[src/rtl/subadc_capture_if.sv]
// Bundles the sub-ADC input side, the valid/ready result stream and the
// calibration status of subadc_capture into one port.
interface subadc_capture_if #(
    parameter int ADC_BITS = 8
);
    logic [ADC_BITS-1:0] subadc_data;
    logic                subadc_compl;
    logic [ADC_BITS-1:0] offset_in;
    logic                cal_start;
    logic [ADC_BITS-1:0] out_data;
    logic                out_valid;
    logic                out_ready;
    logic                cal_busy;
    logic                cal_done;
    logic [ADC_BITS-1:0] cal_mean;
    logic [7:0]          ovf_cnt;

    // Environment side: drives the converter, offset and consumer ready.
    modport master (
        output subadc_data, subadc_compl, offset_in, cal_start, out_ready,
        input  out_data, out_valid, cal_busy, cal_done, cal_mean, ovf_cnt
    );

    // Capture block side.
    modport slave (
        input  subadc_data, subadc_compl, offset_in, cal_start, out_ready,
        output out_data, out_valid, cal_busy, cal_done, cal_mean, ovf_cnt
    );
endinterface

[src/rtl/subadc_capture.sv]
// Back end of the SAR sub-ADC: synchronises the asynchronous completion
// level, captures each code, subtracts a signed offset with clamping to the
// unsigned code range, and queues results in a show-ahead FIFO. A separate
// calibration FSM averages a power-of-two number of raw codes on request.
module subadc_capture #(
    parameter int ADC_BITS    = 8,
    parameter int SYNC_STAGES = 2,
    parameter int FIFO_DEPTH  = 4,
    parameter int CAL_LOG2    = 4
) (
    input  logic           clk,
    input  logic           rst,
    subadc_capture_if.slave bus
);
    localparam int PTR_W  = $clog2(FIFO_DEPTH);
    localparam int ACC_W  = ADC_BITS + CAL_LOG2;
    localparam int DIFF_W = ADC_BITS + 2;

    localparam logic [PTR_W:0]    PTR_ONE = {{PTR_W{1'b0}}, 1'b1};
    localparam logic [CAL_LOG2:0] N_ONE   = {{CAL_LOG2{1'b0}}, 1'b1};
    localparam logic [CAL_LOG2:0] N_LAST  = {1'b0, {CAL_LOG2{1'b1}}};

    typedef enum logic [1:0] {
        CAL_IDLE,
        CAL_ACCUM,
        CAL_DONE
    } cal_state_e;

    logic [SYNC_STAGES-1:0] sync_q;
    logic                   sync_last_q;
    logic                   event_w;

    logic [ADC_BITS-1:0]    raw_q;
    logic [ADC_BITS-1:0]    offset_q;
    logic                   cap_vld_q;

    logic [DIFF_W-1:0]      diff_w;
    logic [ADC_BITS-1:0]    corr_w;

    logic [ADC_BITS-1:0]    mem_q [FIFO_DEPTH];
    logic [PTR_W:0]         wr_ptr_q;
    logic [PTR_W:0]         rd_ptr_q;
    logic                   empty_w;
    logic                   full_w;
    logic                   pop_w;
    logic                   push_w;
    logic                   drop_w;
    logic [7:0]             ovf_q;

    cal_state_e             state_q, state_d;
    logic [ACC_W-1:0]       acc_q, acc_d;
    logic [CAL_LOG2:0]      n_q, n_d;
    logic [ADC_BITS-1:0]    mean_q, mean_d;
    logic                   cal_busy_w;
    logic                   cal_done_w;

    // Synchronise the completion level and remember the last synced value for edge detection.
    always_ff @(posedge clk or posedge rst) begin
        if (rst) begin
            sync_q      <= '0;
            sync_last_q <= 1'b0;
        end else begin
            sync_q      <= {sync_q[SYNC_STAGES-2:0], bus.subadc_compl};
            sync_last_q <= sync_q[SYNC_STAGES-1];
        end
    end

    assign event_w = sync_q[SYNC_STAGES-1] & ~sync_last_q;

    // Capture code and offset on the rising-edge event; data is stable while compl is high.
    always_ff @(posedge clk or posedge rst) begin
        if (rst) begin
            raw_q     <= '0;
            offset_q  <= '0;
            cap_vld_q <= 1'b0;
        end else begin
            cap_vld_q <= event_w;
            if (event_w) begin
                raw_q    <= bus.subadc_data;
                offset_q <= bus.offset_in;
            end
        end
    end

    // Offset subtraction in two extra bits of headroom, then clamp to the unsigned code range.
    always_comb begin
        diff_w = {2'b00, raw_q} - {{2{offset_q[ADC_BITS-1]}}, offset_q};
        corr_w = diff_w[ADC_BITS-1:0];
        if (diff_w[DIFF_W-1]) begin
            corr_w = '0;
        end else if (diff_w[ADC_BITS]) begin
            corr_w = '1;
        end
    end

    assign empty_w = (wr_ptr_q == rd_ptr_q);
    assign full_w  = (wr_ptr_q[PTR_W] != rd_ptr_q[PTR_W]) &&
                     (wr_ptr_q[PTR_W-1:0] == rd_ptr_q[PTR_W-1:0]);
    assign pop_w   = !empty_w && bus.out_ready;
    assign push_w  = cap_vld_q && (!full_w || pop_w);
    assign drop_w  = cap_vld_q && full_w && !pop_w;

    // FIFO storage needs no reset; the pointers alone define which entries are live.
    always_ff @(posedge clk) begin
        if (push_w) begin
            mem_q[wr_ptr_q[PTR_W-1:0]] <= corr_w;
        end
    end

    // FIFO pointers and saturating count of samples lost to a full FIFO.
    always_ff @(posedge clk or posedge rst) begin
        if (rst) begin
            wr_ptr_q <= '0;
            rd_ptr_q <= '0;
            ovf_q    <= '0;
        end else begin
            if (push_w) begin
                wr_ptr_q <= wr_ptr_q + PTR_ONE;
            end
            if (pop_w) begin
                rd_ptr_q <= rd_ptr_q + PTR_ONE;
            end
            if (drop_w && (ovf_q != 8'hFF)) begin
                ovf_q <= ovf_q + 8'd1;
            end
        end
    end

    // Calibration state, accumulator, sample counter and last mean.
    always_ff @(posedge clk or posedge rst) begin
        if (rst) begin
            state_q <= CAL_IDLE;
            acc_q   <= '0;
            n_q     <= '0;
            mean_q  <= '0;
        end else begin
            state_q <= state_d;
            acc_q   <= acc_d;
            n_q     <= n_d;
            mean_q  <= mean_d;
        end
    end

    // Calibration next state: sums raw (uncorrected) codes, then publishes the truncated mean.
    always_comb begin
        state_d    = state_q;
        acc_d      = acc_q;
        n_d        = n_q;
        mean_d     = mean_q;
        cal_busy_w = 1'b0;
        cal_done_w = 1'b0;
        case (state_q)
            CAL_IDLE: begin
                if (bus.cal_start) begin
                    state_d = CAL_ACCUM;
                    acc_d   = '0;
                    n_d     = '0;
                end
            end
            CAL_ACCUM: begin
                cal_busy_w = 1'b1;
                if (cap_vld_q) begin
                    acc_d = acc_q + ACC_W'(raw_q);
                    n_d   = n_q + N_ONE;
                    if (n_q == N_LAST) begin
                        state_d = CAL_DONE;
                    end
                end
            end
            CAL_DONE: begin
                cal_done_w = 1'b1;
                mean_d     = ADC_BITS'(acc_q >> CAL_LOG2);
                state_d    = CAL_IDLE;
            end
            default: begin
                state_d = CAL_IDLE;
            end
        endcase
    end

    assign bus.out_data  = mem_q[rd_ptr_q[PTR_W-1:0]];
    assign bus.out_valid = !empty_w;
    assign bus.cal_busy  = cal_busy_w;
    assign bus.cal_done  = cal_done_w;
    assign bus.cal_mean  = mean_q;
    assign bus.ovf_cnt   = ovf_q;
endmodule

[src/flat_wrapper.sv]
// flat-port wrapper written by rule: the top's interface ports become plain ports
module subadc_capture_flat 
#(
    parameter int ADC_BITS    = 8,
    parameter int SYNC_STAGES = 2,
    parameter int FIFO_DEPTH  = 4,
    parameter int CAL_LOG2    = 4
)
  (clk, rst, bus_subadc_data, bus_subadc_compl, bus_offset_in, bus_cal_start, bus_out_ready, bus_out_data, bus_out_valid, bus_cal_busy, bus_cal_done, bus_cal_mean, bus_ovf_cnt);
  subadc_capture_if #(.ADC_BITS(ADC_BITS)) bus_i ();
  input  logic clk;
  input  logic rst;
  input wire logic [$bits(bus_i.subadc_data)-1:0] bus_subadc_data;
  input wire logic [$bits(bus_i.subadc_compl)-1:0] bus_subadc_compl;
  input wire logic [$bits(bus_i.offset_in)-1:0] bus_offset_in;
  input wire logic [$bits(bus_i.cal_start)-1:0] bus_cal_start;
  input wire logic [$bits(bus_i.out_ready)-1:0] bus_out_ready;
  output wire logic [$bits(bus_i.out_data)-1:0] bus_out_data;
  output wire logic [$bits(bus_i.out_valid)-1:0] bus_out_valid;
  output wire logic [$bits(bus_i.cal_busy)-1:0] bus_cal_busy;
  output wire logic [$bits(bus_i.cal_done)-1:0] bus_cal_done;
  output wire logic [$bits(bus_i.cal_mean)-1:0] bus_cal_mean;
  output wire logic [$bits(bus_i.ovf_cnt)-1:0] bus_ovf_cnt;
  assign bus_i.subadc_data = bus_subadc_data;
  assign bus_i.subadc_compl = bus_subadc_compl;
  assign bus_i.offset_in = bus_offset_in;
  assign bus_i.cal_start = bus_cal_start;
  assign bus_i.out_ready = bus_out_ready;
  assign bus_out_data = bus_i.out_data;
  assign bus_out_valid = bus_i.out_valid;
  assign bus_cal_busy = bus_i.cal_busy;
  assign bus_cal_done = bus_i.cal_done;
  assign bus_cal_mean = bus_i.cal_mean;
  assign bus_ovf_cnt = bus_i.ovf_cnt;
  subadc_capture #(.ADC_BITS(ADC_BITS), .SYNC_STAGES(SYNC_STAGES), .FIFO_DEPTH(FIFO_DEPTH), .CAL_LOG2(CAL_LOG2)) u_core (.clk(clk), .rst(rst), .bus(bus_i));
endmodule
[config.mk]
export PLATFORM = asap7
export DESIGN_NAME = subadc_capture_flat
export DESIGN_NICKNAME = d
export VERILOG_FILES = /design/src/rtl/subadc_capture_if.sv /design/src/rtl/subadc_capture.sv /design/src/flat_wrapper.sv
export SDC_FILE = /design/constraint.sdc
export NUM_CORES = 1
export LEC_CHECK = 0
export BUFFER_PORTS_ARGS = -buffer_cell BUFx4_ASAP7_75t_R
export CORE_MARGIN = 2
export CORE_UTILIZATION = 45
export CORNER = WC
export CTS_CLUSTER_DIAMETER = 15
export DETAILED_ROUTE_END_ITERATION = 7
export MAX_ROUTING_LAYER = M5
export PLACE_DENSITY = 0.73
export SETUP_SLACK_MARGIN = 30.0
export SYNTH_ARGS = -nofsm -noshare
export SYNTH_HDL_FRONTEND = slang
export SYNTH_SLANG_ARGS = --single-unit
[constraint.sdc]
# times in ps, capacitances in fF
create_clock -name clk -period 1660 [get_ports clk]
set_clock_uncertainty 5 [all_clocks]
set_input_delay 332 -clock clk [delete_from_list [all_inputs] [get_ports clk]]
set_output_delay 332 -clock clk [all_outputs]
set_load 5 [all_outputs]
Word-level counts from Yosys, hierarchy flattened
Memories as Yosys holds them, arrays and structs flattened.
Cells that the tools add are included.
- flip-flop bits (word level): 61
- RAM bits: 32
- logic and storage cells: 61
- memories: 1
- memory list (name ; words ; bits a word ; read ports ; clocked after Yosys merged registers in ; write ports ; RTL line ; text):
    u_core.mem_q ; 4 ; 8 ; 1 ; 0 ; 1 ; subadc_capture.sv:40 ; logic [ADC_BITS-1:0] mem_q [FIFO_DEPTH];
- add/subtract/negate cells: 6
- eq/ne operators: 10
- muxes and demuxes: 16
- bitwise logic cells: 2
- reductions and logical operators: 14
- operators by type and width (cell ; number):
    $mux 12 ; 2
    $pmux 12 s2 ; 1
    $mux 8 ; 2
    $add 12x8->12 ; 1
    $mux 5 ; 2
    $pmux 5 s2 ; 1
    $sub 9x8->10 ; 1
    $add 8x1->8 const B ; 1
    $ne 8x8->1 const B ; 1
    $add 3x1->3 const B ; 2
    $logic_and 1x1->1 ; 6
    $mux 2 ; 3
    $reduce_and 3->1 ; 2
    $add 5x1->5 const B ; 1
    $eq 5x4->1 const B ; 1
    $mux 1 ; 4
    $ne 2x1->1 const B ; 2
    $pmux 2 s2 ; 1
    $eq 3x3->1 ; 1
    $logic_not 1->1 ; 3
    $eq 2x1->1 const B ; 1
    $eq 2x2->1 ; 1
    $eq 2x2->1 const B ; 1
    $logic_not 2->1 ; 1
    other kinds (6) ; 6

Longest topological paths before layout
Gate-level depths: netlist of the first run.
- depth after elaboration: 7
- mapped depth: 11

Worst setup path after synthesis of the first run
Ideal clock, no wire load.
- path type: input -> register
- start point: in bus_out_ready
- end point: reg u_core.ovf_q[5], in the netlist u_core.bus.ovf_cnt[5]
- setup time: 39.8 ps
- arrival: 619.8 ps
- required time: 1615.2 ps
- setup slack: 995.4 ps
- stages on the path: 5
- path buffers: 0
- cell sequence: OR4x1 > OR4x1 > OR2x2 > OR4x1 > XNOR2x1
- word-level cells in the longest chain between the ends: 4
- ends and longest elaborated chain (what ; RTL line ; text):
    start: declaration ; flat_wrapper.sv:17 ; input wire logic [$bits(bus_i.out_ready)-1:0] bus_out_ready;
    $logic_and 1x1->1 ; subadc_capture.sv:99 ; assign pop_w = !empty_w && bus.out_ready;
    $logic_not 1->1 ; subadc_capture.sv:101 ; assign drop_w = cap_vld_q && full_w && !pop_w;
    $logic_and 1x1->1 ; subadc_capture.sv:101 ;
    $logic_and 1x1->1 ; subadc_capture.sv:123 ; if (drop_w && (ovf_q != 8'hFF)) begin
    end signal: assignment ; subadc_capture.sv:124 ; ovf_q <= ovf_q + 8'd1;
    end: declaration ; subadc_capture.sv:48 ; logic [7:0] ovf_q;
No other way between the ends.
A chain may end at the register's enable or synchronous reset.

Worst setup path in the final report of the first run
- start point: reg u_core.rd_ptr_q[1]
- end point: out bus_out_data[1]
- word-level cells in the longest chain between the ends: 1
- ends and longest elaborated chain (what ; RTL line ; text):
    start: declaration ; subadc_capture.sv:42 ; logic [PTR_W:0] rd_ptr_q;
    start signal: assignment ; subadc_capture.sv:121 ; rd_ptr_q <= rd_ptr_q + PTR_ONE;
    $mem_v2 4x8 ; n/a ;
    end: declaration ; flat_wrapper.sv:18 ; output wire logic [$bits(bus_i.out_data)-1:0] bus_out_data;
No other way between the ends.

==> qor.txt, run 1 <==
post-synthesis async set-or-reset flop share: 65.6%
Seq cells post-synth: 93
source of the critical timing path: u_core.rd_ptr_q[1]$_DFFE_PP0P_
relative area change from synthesis to final layout: 12.8%
normalized max-slew margin: 20.8%
floorplan die area: 287 sq um
global-route wire length before repair: 2200 um
global placement routability congestion: 0.601
post-synthesis instance area: 75.2 sq um
drt initial violations: 154
Slowest Stage Delay on Critical Path: 103 ps
capture endpoint of the worst hold path: u_core.sync_q[1]$_DFF_PP0_
clk slew on worst S/H paths: 45 ps
# Post-CTS Setup Buffers: 0
result of the run: completed
M2 routed wirelength after detailed routing: 514 um
Fin. Hold Viols: 0
final net count: 641
origin of the worst min-delay path: u_core.sync_q[0]$_DFF_PP0_
clock network latency to the later pin of the worst-skew pair: 97 ps
row cnt: 47
actual transition at the worst max-transition pin: 253 ps
H-tree Lvls: 3
launch instance of the worst register-to-register path: u_core.rd_ptr_q[1]$_DFFE_PP0P_
Final Critical Period: 848 ps
summed negative setup slack over all endpoints: 0 ps
number of buffers and inverters on the critical path: 3
synthesized netlist cell count: 529
reg-to-reg critical path endpoint: u_core.mem_q[3][6]$_DFFE_PP_
Core Region: 163 sq um
Residual DRC: 0
top-area cell type share of the netlist area: 30.7%
via count of the routed design: 4757
final-layout worst hold slack: 64.6 ps
maximum clock insertion buffer count: 2
number of iterations in the first detailed-routing pass: 4
amount of wire on M4 after detailed routing: 136 um
share of the clock period used by the worst path: 51.1%
horizontal die dimension: 16.9 um
Hold Crit Class: flop to flop
number of antenna-violating nets in the routed design: 0
worst slack at placement: 920 ps
PnR Total Power: 262 uW
power density over cell area: 3090 nW/um^2
proportion of synthesized chip area in sequential cells: 43.1%
initial cell density of the core: 46.1%
Critical Path RT: 1323 ps
leakage power: 0.806 uW
DIE HEIGHT: 16.9 um
Peak supply drop: 983 uV
f_max: 1180 MHz
total congestion overflow: 0
count of max-cap constraint violations: 0
total setup violations reported at the end of the flow: 0
wire per inst: 1.89 um
number of resized instances in the post-cts repair step: 0
worst reg-to-reg path cell count: 7
total clock buffers created by CTS: 9
largest net degree at the start of global routing: 37
input/output buffers: 47
antenna fix cells: 0
CP cell instances: BUFx2, INVx1, OAI21x1, AO21x1, BUFx4
via count of the first global-routing pass: 4477
max-slew violation count: 0
predominant post-synthesis flop cell: DFFASRHQNx1_ASAP7_75t_R
maximum fanout along the worst path: 29
number of synthesis warnings: 1
fraction of layout cells with a size suffix above 1: 34.6%
uppermost metal layer occupied by signal nets: M5
Critical Path End Type: primary output
Mean Syn Cell Area: 0.142 sq um
worst-case register-to-register setup slack: 1025 ps
CP top delay family: buffers and inverters
Arrival @ worst endpoint: 511 ps
startpoint type of the worst setup path: flop
library cell occupying the most area in the post-synthesis netlist: DFFASRHQNx1_ASAP7_75t_R
Area contributors post-synth: DFFASRHQNx1_ASAP7_75t_R 31%, DFFHQNx1_ASAP7_75t_R 12%, XNOR2x2_ASAP7_75t_R 4.9%, OA21x2_ASAP7_75t_R 4.7%, NAND2x1_ASAP7_75t_R 4.3%
slowest stage cell on the critical path: INVx1_ASAP7_75t_R
post-DR vias/cell: 6.65
Cell variety after synth: 37
Global Route Usage Sum: 7.71%
WHS Path Cells: 1
number of placed I/O pins: 48
Post-CTS Hold Buffers: 0
number of sinks on the clock net: 93
routed wire length on M3: 670 um
TritonCTS clock tree: built
Total Routed Length: 1350 um
half-perimeter wire length after detailed placement: 1040 um
crit path kind: flop to primary output
setup repair after global routing missed its margin: no
clock root buffer master: BUFx4_ASAP7_75t_R
setup ws final: 812 ps
## cells by family after synthesis
group / count (synthesis) / share of synthesized area (%)
AND/OR/NAND/NOR: 146 / 17.5
flip-flops: 93 / 43.1
XOR/XNOR: 31 / 6.65
buffers and inverters: 95 / 7.07
AO/OA/AOI/OAI: 145 / 22.1
adder cells (fa/ha/maj): 18 / 3.53
other: 1 / 0.0581
## through the flow
| stage | instances | cell area [sq um] | utilization (%) |
|---|---|---|---|
| 2_1_floorplan | 589 | 77.9 | - |
| 3_3_place_gp | 699 | 83.0 | 50.9 |
| 3_5_place_dp | 699 | 83.0 | 50.9 |
| 4_1_cts | 715 | 84.8 | 52.0 |
| 5_1_grt | 715 | 84.8 | 52.0 |
| 6_report | 715 | 84.8 | 52.0 |
## cell usage in the layout, fill, tap and decap left out, types with 2 or more instances in the layout
cell                     count
INVx4_ASAP7_75t_R            2
XNOR2x2_ASAP7_75t_R         23
NAND2x1_ASAP7_75t_R         37
MAJx2_ASAP7_75t_R           14
TIEHIx1_ASAP7_75t_R         61
DFFASRHQNx1_ASAP7_75t_R     61
BUFx4_ASAP7_75t_R           56
OR4x1_ASAP7_75t_R            8
OR2x2_ASAP7_75t_R           15
INVx6_ASAP7_75t_R            2
AND2x2_ASAP7_75t_R          30
AO22x1_ASAP7_75t_R           2
FAx1_ASAP7_75t_R             4
OAI21x1_ASAP7_75t_R         15
OAI22x1_ASAP7_75t_R          3
AO21x1_ASAP7_75t_R          34
INVx3_ASAP7_75t_R            2
AOI21x1_ASAP7_75t_R         25
NOR3x1_ASAP7_75t_R           2
XOR2x2_ASAP7_75t_R           6
OA211x2_ASAP7_75t_R         13
INVx1_ASAP7_75t_R           60
AO32x1_ASAP7_75t_R           3
AND4x1_ASAP7_75t_R           2
BUFx2_ASAP7_75t_R            3
AO221x1_ASAP7_75t_R          2
AO31x2_ASAP7_75t_R           5
XNOR2x1_ASAP7_75t_R          2
OR3x1_ASAP7_75t_R           15
OA21x2_ASAP7_75t_R          35
OA22x2_ASAP7_75t_R           4
DFFHQNx1_ASAP7_75t_R        32
AND3x1_ASAP7_75t_R          15
NOR2x1_ASAP7_75t_R          21
## per-layer routing
layer	vias up	global-route usage [%]
M7	-	-
M6	0	-
M5	0	1.64
M4	33	2.55
M3	221	11.7
M2	2652	13.0
M1	1851	-
## where the power goes
part	internal [uW]	leakage [uW]	switching, uW
Clock	10.3	0.0268	19.0
Sequential	77.5	0.248	18.4
Combinational	70.2	0.532	65.7
Total	158	0.806	103
## cell type report
cell class | instances | area, sq um
timing repair buffer | 50 | 5.02
tie | 61 | 2.67
tap | 94 | 2.74
fill | 805 | 78.3
clock buffer | 10 | 1.04
clock inverter | 6 | 0.802
multi-input combinational | 340 | 37.4
inverter | 61 | 2.70
sequential | 93 | 32.5
## synth_stat cells, types with 21 or more instances
cell,instances
DFFASRHQNx1_ASAP7_75t_R,61
OA21x2_ASAP7_75t_R,35
XNOR2x2_ASAP7_75t_R,23
DFFHQNx1_ASAP7_75t_R,32
NAND2x1_ASAP7_75t_R,37
AND2x2_ASAP7_75t_R,30
AOI21x1_ASAP7_75t_R,25
NOR2x1_ASAP7_75t_R,21
INVx1_ASAP7_75t_R,61
AO21x1_ASAP7_75t_R,34
BUFx2_ASAP7_75t_R,30
## how the worst max path moves through the flow
stage | end | slack, ps | depth (start not counted)
after floorplan | u_core.bus.ovf_cnt[5]$_DFFE_PP0P_ | 995 | 5
after global placement | u_core.mem_q[3][6]$_DFFE_PP_ | 924 | 6
after detailed placement | u_core.mem_q[3][6]$_DFFE_PP_ | 920 | 6
after CTS | bus_out_data[1] | 809 | 5
after global routing | bus_out_data[1] | 785 | 5
final | bus_out_data[1] | 812 | 5
## state kept, by name, summed over array words and instances (netlist names)
signal	cells
u_core.sync_last_q	1
u_core.state_q	2
u_core.sync_q	2
u_core.mem_q	32
u_core.bus.cal_mean	8
u_core.acc_q	12
u_core.raw_q	8
u_core.wr_ptr_q	3
u_core.n_q	5
u_core.offset_q	8
u_core.rd_ptr_q	3
u_core.bus.ovf_cnt	8
u_core.cap_vld_q	1
Power figures use the tool's default switching activity.
==> run 2, diff against run 1 <==
--- a/config.mk
+++ b/config.mk
@@ -12,7 +12,7 @@
 export CTS_CLUSTER_DIAMETER = 15
 export DETAILED_ROUTE_END_ITERATION = 7
 export MAX_ROUTING_LAYER = M5
-export PLACE_DENSITY = 0.73
+export PLACE_DENSITY = 0.75
 export SETUP_SLACK_MARGIN = 30.0
 export SYNTH_ARGS = -nofsm -noshare
 export SYNTH_HDL_FRONTEND = slang
==> constraint.sdc (replaced) <==
# times in ps, capacitances in fF
create_clock -name clk -period 750 [get_ports clk]
set_clock_uncertainty 5 [all_clocks]
set_input_delay 150 -clock clk [delete_from_list [all_inputs] [get_ports clk]]
set_output_delay 150 -clock clk [all_outputs]
set_load 5 [all_outputs]
==> run 2 against run 1 <==
  * Sequential power rose by 120%
  * Total power is 120% higher
  * Utilization hardly changed
  * Critical endpoint is now bus_out_data[4]
  * Worst hold slack worse by 12 ps
  * Die area is the same
  * Clock power up 120%
  * Combinational power is 120% higher
  * Cell area about the same
  * First-iteration DRC count down 12%
  * Setup slack got worse by 740 ps
  * Sequential share of layout area about the same
  * Largest power group unchanged
  * Via count up 0.97%
==> qor.txt, run 2 (synthesis results as in run 1) <==
initial cell density of the core: 46.1% (unchanged)
clock root buffer master: BUFx4_ASAP7_75t_R
Core Region: 163 sq um (unchanged)
fraction of layout cells with a size suffix above 1: 34.7% (+0.11 points)
maximum clock insertion buffer count: 2 (unchanged)
clock network latency to the later pin of the worst-skew pair: 100 ps (+3 ps)
global placement routability congestion: 0.630 (+4.9%)
row cnt: 47 (unchanged)
Peak supply drop: 1640 uV (+66%)
via count of the first global-routing pass: 4540 (+1.4%)
input/output buffers: 47 (unchanged)
Hold Crit Class: input pin to flop
normalized max-slew margin: 28.6% (+7.8 points)
clock group share of total power: 11.2% (about the same)
max-slew violation count: 0 (unchanged)
via count of the routed design: 4803 (+0.97%)
origin of the worst min-delay path: bus_subadc_compl
most frequent cells in the layout: 61 x DFFASRHQNx1_ASAP7_75t_R, 61 x TIEHIx1_ASAP7_75t_R, 60 x INVx1_ASAP7_75t_R
Critical Path End Type: primary output
count of max-cap constraint violations: 0 (unchanged)
final net count: 642 (+0.16%)
floorplan die area: 287 sq um (unchanged)
CP cell instances: BUFx2, INVx1, OAI21x1, AO21x1, BUFx4
amount of wire on M4 after detailed routing: 144 um (+5.9%)
number of placed I/O pins: 48 (unchanged)
Total Routed Length: 1380 um (+2.1%)
power density over cell area: 6830 nW/um^2 (+120%)
total internal power: 349 uW (+120%)
Post-CTS Hold Buffers: 0 (unchanged)
horizontal die dimension: 16.9 um (unchanged)
logic gate share of total power: 52.0% (about the same)
flip-flop count of the largest register, all copies and words added: 32 (unchanged)
antenna fix cells: 0 (unchanged)
Slowest Stage Delay on Critical Path: 107 ps (+4 ps)
startpoint type of the worst setup path: flop
summed negative setup slack over all endpoints: 0 ps (unchanged)
Arrival @ worst endpoint: 527 ps (+16 ps)
TritonCTS clock tree: built
H-tree Lvls: 3 (unchanged)
leakage power: 0.808 uW (+0.27%)
Residual DRC: 0 (unchanged)
number of antenna-violating nets in the routed design: 0 (unchanged)
final standard cell area without fillers: 84.9 sq um (about the same)
slowest stage cell on the critical path: DFFASRHQNx1_ASAP7_75t_R
fill cell instance count of the final layout: 831 (+3.2%)
routed wire length on M3: 691 um (+3.1%)
sequential fraction of design power: 36.8% (about the same)
total congestion overflow: 0 (unchanged)
result of the run: completed
# Post-CTS Setup Buffers: 0 (unchanged)
half-perimeter wire length after detailed placement: 1060 um (+1.7%)
Global Route Usage Sum: 7.88% (+0.17 points)
Final Critical Period: 682 ps
largest net degree at the start of global routing: 47 (+27%)
DIE HEIGHT: 16.9 um (unchanged)
total placed instance area: 83.1 sq um (about the same)
maximum fanout along the worst path: 27 (-6.9%)
share of total power consumed by net switching: 39.7% (+0.33 points)
relative area change from synthesis to final layout: 12.8% (about the same)
total setup violations reported at the end of the flow: 0 (unchanged)
post-DR vias/cell: 6.71 (+0.83%)
source of the critical timing path: u_core.rd_ptr_q[1]$_DFFE_PP0P_
number of sinks on the clock net: 93 (unchanged)
crit path kind: flop to primary output
Critical Path RT: 595 ps (-728 ps)
net switching component of the power: 230 uW (+120%)
number of resized instances in the post-cts repair step: 0 (unchanged)
launch instance of the worst register-to-register path: u_core.raw_q[0]$_DFFE_PP0P_
drt initial violations: 136 (-12%)
Fin. Hold Viols: 0 (unchanged)
global-route wire length before repair: 2250 um (+2.3%)
share of the clock period used by the worst path: 90.9%
f_max: 1470 MHz
actual transition at the worst max-transition pin: 228 ps (-25.0 ps)
wire per inst: 1.93 um (+1.9%)
number of iterations in the first detailed-routing pass: 4 (unchanged)
setup repair after global routing missed its margin: no
final core occ: 52.1% (about the same)
M2 routed wirelength after detailed routing: 502 um (-2.3%)
clk slew on worst S/H paths: 43 ps (-2 ps)
total clock buffers created by CTS: 9 (unchanged)
## run 2: cell type report
type | instances | area [sq um] | share of cell area [%]
Clock buffer | 9 | 0.919 | 1.08
Clock inverter | 7 | 0.919 | 1.08
Inverter | 61 | 2.70 | 3.18
Multi-Input combinational cell | 340 | 37.4 | 44.1
Sequential cell | 93 | 32.5 | 38.2
Tap cell | 94 | 2.74 | 3.23
Tie cell | 61 | 2.67 | 3.14
Timing Repair Buffer | 51 | 5.09 | 5.99
## run 2: metrics by stage
stage	cells	hold slack (ps)	power, uW	setup WS [ps]
3_3_place_gp	700	63.1	513	180
4_1_cts	716	48.8	582	63.4
6_report	716	52.7	579	68.3
5_1_grt	716	44.3	602	41.7
2_1_floorplan	589	62.2	476	202
3_5_place_dp	700	63.7	519	169
## run 2: worst max-delay path, delay by kind of cell, from the launching register on
family | cells | cell delay, ps
flops | 1 | 107
buf+inv | 3 | 244
compound gates | 2 | 73
## run 2: final timing paths
kind,endpoint,slack [ps],cells past startpoint
hold / removal,u_core.sync_q[0]$_DFF_PP0_,53,1
setup reg to reg,u_core.acc_q[11]$_DFFE_PP0P_,159,9
max in group asynchronous,u_core.bus.ovf_cnt[1]$_DFFE_PP0P_,484,3
hold reg to reg,u_core.sync_q[1]$_DFF_PP0_,62,1
setup / recovery,bus_out_data[4],68,5
min in group asynchronous,u_core.sync_q[0]$_DFF_PP0_,95,2
## run 2: power groups by stage
stage | logic (uW) | clock network (uW) | registers, uW
finish | 301 | 65.2 | 213
CTS | 303 | 65.9 | 213
detailed placement | 302 | 0 | 217
global placement | 297 | 0 | 216
floorplan | 273 | 0 | 203
global route | 316 | 69.2 | 217
## run 2: metal layers
metal	part of all wire (%)	global-route usage [%]	vias up
M3	50	12.2	230
M4	10	2.58	37
M7	0	-	-
M6	0	-	0
M5	3.0	2.05	0
M1	-	-	1855
M2	36	12.7	2681
